## src/rtl/score_keeper.sv

```systemverilog
// Frame-synchronous point/score controller for ping-pong: detects wall misses on fsync,
// counts points, times the post-point holdoff, requests serves. Optional SCORE_AUTORESTART_EN.
module score_keeper #(
  parameter int HRES           = 1280,
  parameter int BALL_SIZE      = 50,
  parameter int WIN_SCORE      = 9,
  parameter int HOLD_FRAMES    = 60,
  parameter int RESTART_FRAMES = 180
) (
  input  logic               pixel_clk,
  input  logic               rst_n,
  input  logic               fsync,
  input  logic signed [11:0] ball_hpos,
  input  logic               restart,
  output logic [3:0]         score_l,
  output logic [3:0]         score_r,
  output logic               point_l,
  output logic               point_r,
  output logic               serve_req,
  output logic               game_over,
  output logic               winner
);

  localparam int CNT_W = 16;

  // The scoreboard renders a single digit, so the winning score must be one.
  if (WIN_SCORE < 1 || WIN_SCORE > 9) begin : g_bad_win_score
    $error("score_keeper: WIN_SCORE must be in 1..9");
  end
  if (HOLD_FRAMES < 0 || HOLD_FRAMES > 65535) begin : g_bad_hold
    $error("score_keeper: HOLD_FRAMES must be in 0..65535");
  end
  if (RESTART_FRAMES < 0 || RESTART_FRAMES > 65535) begin : g_bad_restart
    $error("score_keeper: RESTART_FRAMES must be in 0..65535");
  end

  localparam int                HOLD_EFF = (HOLD_FRAMES < 1) ? 1 : HOLD_FRAMES;
  localparam logic [CNT_W-1:0]  HOLD_LIM = CNT_W'(HOLD_EFF);
`ifdef SCORE_AUTORESTART_EN
  localparam int                RST_EFF  = (RESTART_FRAMES < 1) ? 1 : RESTART_FRAMES;
  localparam logic [CNT_W-1:0]  RST_LIM  = CNT_W'(RST_EFF);
`endif
  localparam logic [3:0]        WIN_Q    = 4'(WIN_SCORE);
  localparam logic signed [12:0] BALL_W  = 13'(BALL_SIZE);
  localparam logic signed [12:0] HRES_W  = 13'(HRES);

  typedef enum logic [1:0] {
    ARMED = 2'd0,
    HOLD  = 2'd1,
    OVER  = 2'd2
  } state_e;

  state_e           state_q, state_d;
  logic [CNT_W-1:0] cnt_q, cnt_d;
  logic [3:0]       score_l_q, score_l_d;
  logic [3:0]       score_r_q, score_r_d;
  logic             point_l_q, point_l_d;
  logic             point_r_q, point_r_d;
  logic             serve_req_q, serve_req_d;
  logic             game_over_q, game_over_d;
  logic             winner_q, winner_d;

  logic signed [12:0] right_edge;
  logic               miss_l;
  logic               miss_r;
  logic [CNT_W-1:0]   cnt_inc;
  logic               clear_game;

  // Saturating point increment; a score never passes the winning value.
  function automatic logic [3:0] bump_score(input logic [3:0] s);
    bump_score = (s < WIN_Q) ? s + 4'd1 : WIN_Q;
  endfunction

  // Sign-extend before adding so the right-edge sum cannot overflow.
  always_comb begin
    right_edge = {ball_hpos[11], ball_hpos} + BALL_W;
    miss_l     = (ball_hpos <= 12'sd0);
    miss_r     = (right_edge >= HRES_W);
  end

  always_comb begin
    state_d     = state_q;
    cnt_d       = cnt_q;
    score_l_d   = score_l_q;
    score_r_d   = score_r_q;
    winner_d    = winner_q;
    game_over_d = game_over_q;
    point_l_d   = 1'b0;
    point_r_d   = 1'b0;
    serve_req_d = 1'b0;
    clear_game  = 1'b0;
    cnt_inc     = cnt_q + 1'b1;

    if (restart) begin
      clear_game = 1'b1;
    end else if (fsync) begin
      case (state_q)
        ARMED: begin
          // Left-wall miss wins a tie: it is checked first.
          if (miss_l) begin
            score_r_d = bump_score(score_r_q);
            point_r_d = 1'b1;
            cnt_d     = '0;
            if (score_r_d == WIN_Q) begin
              state_d     = OVER;
              game_over_d = 1'b1;
              winner_d    = 1'b1;
            end else begin
              state_d = HOLD;
            end
          end else if (miss_r) begin
            score_l_d = bump_score(score_l_q);
            point_l_d = 1'b1;
            cnt_d     = '0;
            if (score_l_d == WIN_Q) begin
              state_d     = OVER;
              game_over_d = 1'b1;
              winner_d    = 1'b0;
            end else begin
              state_d = HOLD;
            end
          end
        end
        HOLD: begin
          cnt_d = cnt_inc;
          if (cnt_inc >= HOLD_LIM) begin
            serve_req_d = 1'b1;
            state_d     = ARMED;
          end
        end
        OVER: begin
`ifdef SCORE_AUTORESTART_EN
          cnt_d = cnt_inc;
          if (cnt_inc >= RST_LIM) begin
            clear_game = 1'b1;
          end
`endif
        end
        default: begin
          state_d = HOLD;
          cnt_d   = '0;
        end
      endcase
    end

    // A new game starts frozen in HOLD so the ball is served after the holdoff.
    if (clear_game) begin
      state_d     = HOLD;
      cnt_d       = '0;
      score_l_d   = 4'd0;
      score_r_d   = 4'd0;
      winner_d    = 1'b0;
      game_over_d = 1'b0;
      point_l_d   = 1'b0;
      point_r_d   = 1'b0;
      serve_req_d = 1'b0;
    end
  end

  always_ff @(posedge pixel_clk or negedge rst_n) begin
    if (!rst_n) begin
      state_q     <= HOLD;
      cnt_q       <= '0;
      score_l_q   <= 4'd0;
      score_r_q   <= 4'd0;
      point_l_q   <= 1'b0;
      point_r_q   <= 1'b0;
      serve_req_q <= 1'b0;
      game_over_q <= 1'b0;
      winner_q    <= 1'b0;
    end else begin
      state_q     <= state_d;
      cnt_q       <= cnt_d;
      score_l_q   <= score_l_d;
      score_r_q   <= score_r_d;
      point_l_q   <= point_l_d;
      point_r_q   <= point_r_d;
      serve_req_q <= serve_req_d;
      game_over_q <= game_over_d;
      winner_q    <= winner_d;
    end
  end

  assign score_l   = score_l_q;
  assign score_r   = score_r_q;
  assign point_l   = point_l_q;
  assign point_r   = point_r_q;
  assign serve_req = serve_req_q;
  assign game_over = game_over_q;
  assign winner    = winner_q;

endmodule

```

## config.mk

```make
export PLATFORM = asap7
export DESIGN_NAME = score_keeper
export DESIGN_NICKNAME = d
export VERILOG_FILES = /design/src/rtl/score_keeper.sv
export SDC_FILE = /design/constraint.sdc
export NUM_CORES = 1
export LEC_CHECK = 0
export BUFFER_PORTS_ARGS = -buffer_cell BUFx4_ASAP7_75t_R
export CORE_UTILIZATION = 27
export CORNER = TC
export CTS_CLUSTER_DIAMETER = 8
export CTS_CLUSTER_SIZE = 40
export DETAILED_ROUTE_END_ITERATION = 6
export SYNTH_ARGS = -nofsm -noshare
export SYNTH_HDL_FRONTEND = slang
export SYNTH_SLANG_ARGS = --single-unit
export TNS_END_PERCENT = 20
```

## constraint.sdc

```tcl
# times in ps, capacitances in fF
create_clock -name pixel_clk -period 985 [get_ports pixel_clk]
set_clock_uncertainty 10 [all_clocks]
set_input_delay 295.5 -clock pixel_clk [delete_from_list [all_inputs] [get_ports pixel_clk]]
set_output_delay 295.5 -clock pixel_clk [all_outputs]
set_load 1 [all_outputs]
```

### Word level (Yosys, flattened, before mapping)

Index checks and enable logic that the tools add are counted.
W data, S select, Z words.

* $add $sub $neg: 4
* order comparisons: 5
* mux-type cells: 60
* equality and inequality tests: 10
* reduce and logical (&&, ||, !) cells: 12

Operator list (number)
* $mux W16: 5
* $mux W4: 13
* $pmux W16 S3: 1
* $mux W1: 32
* $add A16 B1 Y16 const B: 1
* $ge A16 B6 Y1 const B: 1
* $mux W2: 8
* $add A12 B7 Y13 const B: 1
* $ge A13 B12 Y1 const B: 1
* $le A12 B1 Y1 const B: 1
* $reduce_and A5 Y1: 2
* $add A4 B1 Y4 const B: 2
* $eq A4 B4 Y1 const B: 2
* $lt A4 B4 Y1 const B: 2
* $reduce_and A4 Y1: 2
* $reduce_bool A2 Y1: 4
* $pmux W2 S3: 1
* $reduce_and A6 Y1: 1
* $reduce_bool A3 Y1: 2
* $ne A2 B1 Y1 const B: 2
* $ne A4 B4 Y1 const B: 1
* $ne A3 B1 Y1 const B: 1
* $ne A3 B3 Y1 const B: 1
* $eq A2 B1 Y1 const B: 1
* 3 further kinds: 3

* word-level logic and storage cells: 100
* input bits: 16
* output and inout port bits: 13
* flip-flop bits (word level): 31

### Depth between registers and ports, before layout

Gate-level depths: netlist of run 1.

* word-level depth: 10
* mapped depth: 8
* gate-level depth less buffers: 6

### Worst setup path after synthesis of run 1

OpenSTA, ideal clock, no wires.

* kind: input -> register
* from: input ball_hpos[3]
* to: register state_q[1]
* setup time: 20.6 ps
* path buffers: 2
* stages: 8
* path slack: 420.6 ps
* required time: 954.4 ps
* data arrival time: 533.8 ps
* cells stage by stage: AND3x1 -> OA211x2 -> AND5x1 -> AO21x1 -> AO221x1 -> BUFx2 -> BUFx2 -> AO22x1

* word-level cells in the longest chain between the ends: 6
* elaborated cells on any way between the ends: 10
* classes of those cells: 1 x add/sub; 2 x order compare; 1 x eq/ne; 5 x mux; 1 x reduce/logical

RTL lines
* start: declaration: line 13 `input logic signed [11:0] ball_hpos,`
* branches (longest 6 deep; another with $add A12 B7 Y13)
* end signal: assignment: line 172 `state_q <= state_d;`
* end: declaration: line 53 `state_e state_q, state_d;`

Parallel ways; which one is timed is not known. The select of a mux whose other input is x is not followed.
A chain may end at the register's enable or synchronous reset.

### Worst setup path in the final report of run 1

* from: input ball_hpos[3]
* to: register cnt_q[5]

* word-level cells in the longest chain between the ends: 6
* elaborated cells on any way between the ends: 10
* classes of those cells: 1 x add/sub; 2 x order compare; 1 x eq/ne; 5 x mux; 1 x reduce/logical

RTL lines
* branches (longest 6 deep; another with $add A12 B7 Y13)
* end signal: assignment: line 173 `cnt_q <= cnt_d;`
* end: declaration: line 54 `logic [CNT_W-1:0] cnt_q, cnt_d;`

Parallel ways; which one is timed is not known. The select of a mux whose other input is x is not followed.

==> results of run 1 <==
-- flip-flops by register name, summed over array words and instances (netlist names) --
name / cells
point_r: 1
cnt_q: 16
score_r: 4
state_q: 2
serve_req: 1
point_l: 1
winner: 1
game_over: 1
score_l: 4
-- cell type report --
cell class,count,area (um^2)
tap,72,2.10
clock buffer,8,0.787
timing repair buffer,28,2.86
sequential,31,11.8
inverter,29,1.27
tie,31,1.36
multi-input combinational,125,13.1
fill,478,62.9
-- layout by cell type (no fill, tap or decap), drive strengths merged --
cell type,netlist,layout
OA211,2,2
AO211,1,1
TIEHI,1,31
OR5,3,3
AND3,9,9
OA21,13,13
INV,29,29
NAND3,1,1
DFFASRHQN,31,31
AOI211,2,2
OA33,1,1
OR3,8,8
AOI21,6,6
AO21,20,20
OR4,7,7
AND4,2,2
XNOR2,1,1
BUF,6,36
AO32,5,5
OAI21,12,12
OR2,9,9
OA31,1,1
AND2,3,3
AO22,1,1
AND5,4,4
NOR2,4,4
AO221,3,3
NAND2,7,7
-- layer usage --
metal | GRT usage [%] | vias to the layer above | part of all wire, %
M6 | 0 | 0 | 0
M5 | 0.869 | 0 | 1.8
M2 | 10.3 | 1086 | 40
M4 | 2.31 | 11 | 10
M7 | 0 | - | 0
M3 | 8.77 | 97 | 48
M1 | - | 776 | -
-- power by group through the flow --
stage / clock, mW / combinational, mW / sequential (mW)
after floorplan: 0 / 0.0108 / 0.0269
after global placement: 0 / 0.0143 / 0.0274
after detailed placement: 0 / 0.0144 / 0.0274
after CTS: 0.0260 / 0.0144 / 0.0267
after global routing: 0.0270 / 0.0152 / 0.0268
final: 0.0256 / 0.0143 / 0.0267
-- kinds of logic (layout without fill, tap and decap cells) --
family,after synthesis,count (layout),share of synthesized area [%]
buf+inv,35,65,6.42
simple gates,57,57,20.3
xor+xnor,1,1,0.604
compound gates,67,67,28.3
flops,31,31,44.2
other cells,1,31,0.165
-- worst max-delay path, cell delays in order --
cell	delay [ps]
BUFx4	20
AND3x1	23
OA211x2	28
AND5x1	50
AO21x1	29
AO221x1	78
AO32x1	46
-- stage by stage --
stage	std cells	hold slack, ps	area (um^2)	total power, mW	setup WS [ps]
2_1_floorplan	222	50.7	27.9	0.0377	421
3_3_place_gp	316	53.6	32.4	0.0417	380
3_5_place_dp	316	53.8	32.4	0.0418	378
4_1_cts	324	52.5	33.2	0.0671	434
5_1_grt	324	55.4	33.2	0.0691	427
6_report	324	52.7	33.2	0.0665	434
-- worst min-delay path by stage --
stage / startpoint / to / slack (ps) / cells past startpoint
global route: score_r[3]$_DFFE_PN0P_ / score_r[3]$_DFFE_PN0P_ / 55 / 1
detailed placement: score_r[3]$_DFFE_PN0P_ / score_r[3]$_DFFE_PN0P_ / 54 / 1
CTS: score_r[3]$_DFFE_PN0P_ / score_r[3]$_DFFE_PN0P_ / 53 / 1
finish: score_r[3]$_DFFE_PN0P_ / score_r[3]$_DFFE_PN0P_ / 53 / 1
global placement: score_r[3]$_DFFE_PN0P_ / score_r[3]$_DFFE_PN0P_ / 54 / 1
floorplan: score_r[3]$_DFFE_PN0P_ / score_r[3]$_DFFE_PN0P_ / 51 / 1
==> results_dict.tcl, run 1 <==
set metrics [dict create \
    diodes 0 \
    timing.rr.start "cnt_q[2]$_DFFE_PN0P_" \
    clk_transition_reported_paths_ps 29 \
    power.share.clock_pct 38.5 \
    cp-endpoint "cnt_q[5]$_DFFE_PN0P_" \
    worst-setup-path-type "input port to register" \
    setup_repair_after_global_routing_missed_its_margin "false" \
    synthTopCellsByArea "DFFASRHQNx1 44%, AO21x1 6.6%, OAI21x1 5.3%, OA21x2 5.0%, INVx1 4.8%" \
    area.growth.synth_to_final_pct 24.9 \
    via_count_of_the_first_global_routing_pass 1875 \
    hpwl_um 366 \
    detailed_routing_wirelength_on_m2_um 201 \
    buffers_inserted_during_post_cts_setup_optimization 0 \
    syn_area_um2 26.6 \
    tritoncts_num_sinks 31 \
    clock_latency_ps 50 \
    die_area_um2 142 \
    std_cell_rows 36 \
    final-max-slew-violation-count 0 \
    crit_path_max_fanout 18 \
    maximum_number_of_pins_on_one_net_before_global_route_repair 32 \
    grt.overflow.total 0 \
    synth_flop_cell "DFFASRHQNx1" \
    fin_crit_ps 551 \
    max_cap_violations 0 \
    worst_pin_slew_ps 121 \
    peakVddDrop_v 0.000603 \
    post_cts_resized 0 \
    yosysSeqAreaShare_pct 44.2 \
    synth_area_per_cell_um2 0.138 \
    cp-end-kind "register" \
    drc 0 \
    die_x_um 11.9 \
    worstReg2RegEnd "state_q[0]$_DFFE_PN1P_" \
    netlist_top_cells_count "31 x DFFASRHQNx1, 29 x INVx1, 20 x AO21x1, 13 x OA21x2, 12 x OAI21x1" \
    synth_async_sr_flop_share_pct 100 \
    port-buffer-count 28 \
    die_span_in_y_um 11.9 \
    grt_pass1_wl_um 837 \
    core_area_um2 96.1 \
    synth_top_area_share_pct 44.2 \
    worst_hold_path_type "register to register" \
    timing.reg2reg.setup_slack_ps 609 \
    max_freq_mhz 1820 \
    dr.pass1.iters 3 \
    clk_root_buffer_cell "BUFx2" \
    share_of_layout_cells_above_drive_strength_1_pct 26.6 \
    routed-via-count 1970 \
    final_antenna_net_count 0 \
    power.internal_mw 0.0437 \
    route.final.wire_length_um 504 \
    number_of_flip_flops_and_latches_in_the_synthesized_netlist 31 \
    worstSetupStartpoint "ball_hpos[3]" \
    drt-initial-drc-count 64 \
    fin_crit_sh_pct 55.9 \
    timing.reg2reg.worst_path_depth 6 \
    post-synth-top-area-cell "DFFASRHQNx1" \
    power.switching_mw 0.0228 \
    finalWeightedCongestion 0.531 \
    synth.lib_cells_used.distinct 28 \
    cts_made_buffers 5 \
    synthMostInstantiatedCell "DFFASRHQNx1" \
    cp_data_required_time_ps 1006 \
    share_comb_of_total_power_pct 21.5 \
    finalHoldViolCount 0 \
    sequential_power_share_pct 40.1 \
    wl_per_cell_um 1.56 \
    pwrdens_nw_per_um2 2010 \
    routed_via_density 6.08 \
    cts-root-to-sink-buffers 2 \
    htreeDepth 2 \
    result_of_the_run "finished, final reports clean" \
    ios 29 \
    nets 267 \
    slew_headroom_pct 62.3 \
    postSynthCellCount 192 \
    critPathArrivalTime_ps 572 \
    swShare_pct 34.3 \
    dr_wl_m4_um 51 \
    initial_core_util_pct 27.7 \
    synth-warning-count 1 \
    crit_path_start_kind "input port" \
    setup-violations-final 0 \
    cts_hold_buf 0 \
    final_core_util_pct 34.5 \
    global_route.usage.total_pct 4.55 \
    detailroute.wirelength.m3_um 242 \
    setup_total_neg_slack_ps 0 \
    cts_tree "built" \
    leakagePower_nw 23.9 \
]
No activity file was read; power rests on OpenSTA's default activity.
==> run 2: changes to the inputs <==
==> constraint.sdc (replaced) <==
# times in ps, capacitances in fF
create_clock -name pixel_clk -period 470 [get_ports pixel_clk]
set_clock_uncertainty 10 [all_clocks]
set_input_delay 141 -clock pixel_clk [delete_from_list [all_inputs] [get_ports pixel_clk]]
set_output_delay 141 -clock pixel_clk [all_outputs]
set_load 1 [all_outputs]
==> run 2 against run 1 <==
Effect of this change: sequential share of layout area is 0.37 points lower; register-to-register slack worse by 510 ps; total power grew 110%; global-route usage is 0.27 points higher; worst setup slack worse by 340 ps; clock-buffer cell count unchanged; non-clock buffer count rose by 4; final area is 1.1% higher; sequential power is 110% higher; flip-flop and latch count unchanged; critical endpoint is now state_q[0]$_DFFE_PN1P_; largest cell class unchanged.
==> results_dict.tcl, run 2 (synthesis gave the netlist of run 1 again) <==
set metrics [dict create \
    result_of_the_run "finished, final reports clean" \
    slew_headroom_pct 75.6 \
    crit_path_start_kind "register" \
    grt.overflow.total 0 \
    fin_crit_ps 374 \
    tritoncts_num_sinks 31 \
    critPathArrivalTime_ps 397 \
    cts_tree "built" \
    route.final.wire_length_um 517 \
    multi_input_comb_area_um2 13.1 \
    diodes 0 \
    number_of_flip_flops_in_the_largest_register 16 \
    cts_made_buffers 5 \
    clk_transition_reported_paths_ps 31 \
    final_core_util_pct 34.9 \
    setup_total_neg_slack_ps 0 \
    pwrdens_nw_per_um2 4210 \
    routed-via-count 2049 \
    ios 29 \
    peakVddDrop_v 0.00104 \
    max_freq_mhz 2670 \
    worst_pin_slew_ps 78.1 \
    finalHoldViolCount 0 \
    grt_pass1_wl_um 869 \
    die_span_in_y_um 11.9 \
    htreeDepth 2 \
    worstSetupStartpoint "cnt_q[0]$_DFFE_PN0P_" \
    wl_per_cell_um 1.58 \
    clk_root_buffer_cell "BUFx2" \
    worst-setup-path-type "register to register" \
    setup_repair_after_global_routing_missed_its_margin "false" \
    cts_hold_buf 0 \
    area.growth.synth_to_final_pct 26.2 \
    setup-violations-final 0 \
    fin_crit_sh_pct 79.7 \
    final-max-slew-violation-count 0 \
    timing.hold.worst.start "score_r[3]$_DFFE_PN0P_" \
    combined_flip_flop_and_latch_cell_area_um2 11.8 \
    port-buffer-count 28 \
    share_of_layout_cells_above_drive_strength_1_pct 27.7 \
    maximum_number_of_pins_on_one_net_before_global_route_repair 32 \
    routed_via_density 6.25 \
    most-common-layout-cells "31 x DFFASRHQNx1, 31 x TIEHIx1, 29 x INVx1" \
    cts-root-to-sink-buffers 2 \
    crit_path_max_fanout 6 \
    hpwl_um 379 \
    die_x_um 11.9 \
    initial_core_util_pct 27.7 \
    global_route.usage.total_pct 4.81 \
    via_count_of_the_first_global_routing_pass 1912 \
    buffers_inserted_during_post_cts_setup_optimization 0 \
    clock_latency_ps 52 \
    cp-end-kind "register" \
    leakagePower_nw 24.4 \
    largest-register "cnt_q" \
    cp_data_required_time_ps 493 \
    nets 271 \
    drc 0 \
    final_antenna_net_count 0 \
    max_cap_violations 0 \
    timing.rr.start "cnt_q[0]$_DFFE_PN0P_" \
    core_area_um2 96.1 \
    drt-initial-drc-count 42 \
    finalWeightedCongestion 0.537 \
    die_area_um2 142 \
    dr.pass1.iters 3 \
    std_cell_rows 36 \
    fillers 479 \
    post_cts_resized 0 \
    worst_hold_path_type "register to register" \
]
run 2: layer usage:
layer | up-vias | wire [um] | global-route usage, % | share of wire, %
M7 | - | 0 | 0 | 0
M6 | 0 | 0 | 0 | 0
M5 | 0 | 11 | 1.20 | 2.1
M4 | 14 | 49 | 2.31 | 9.5
M3 | 102 | 251 | 9.32 | 49
M2 | 1149 | 205 | 10.8 | 40
M1 | 784 | - | - | -
run 2: final cells by class:
type	instances	share of cell area, %
inverters	29	3.78
tie cells	31	4.04
multi-input cells	125	39.0
repair buffers	32	9.57
well taps	72	6.26
flip-flops and latches	31	35.0
clock buffers	8	2.35
run 2: power breakdown:
part	switching, mW	internal, mW
clock network	0.0273	0.0270
logic	0.0162	0.0147
registers	0.00517	0.0507
total	0.0486	0.0924
run 2: stage by stage:
step | cell area [um^2] | total power, mW | cells | setup WS (ps) | hold slack [ps]
floorplan | 27.9 | 0.0790 | 222 | 60.1 | 50.7
global placement | 32.7 | 0.0884 | 320 | 56.3 | 53.2
detailed placement | 32.7 | 0.0887 | 320 | 53.2 | 53.6
CTS | 33.5 | 0.142 | 328 | 94.9 | 52.4
global route | 33.5 | 0.147 | 328 | 85.5 | 54.6
finish | 33.5 | 0.141 | 328 | 95.5 | 52.0
run 2: worst max-delay path, stage by stage, from the launching register on:
cell	delay, ps
DFFASRHQNx1	84
OR5x1	60
OR3x1	49
OR5x1	63
OA33x2	45
OA21x2	28
AOI211x1	15
run 2: path summary, 6_finish.rpt:
path                                     endpoint  slack (ps)  cells after the start
max reg2reg                state_q[0]$_DFFE_PN1P_          96                      6
max                        state_q[0]$_DFFE_PN1P_          96                      6
min reg2reg                score_r[3]$_DFFE_PN0P_          52                      1
max in group asynchronous  state_q[0]$_DFFE_PN1P_         314                      1
min                        score_r[3]$_DFFE_PN0P_          52                      1
min in group asynchronous   cnt_q[14]$_DFFE_PN0P_          85                      1
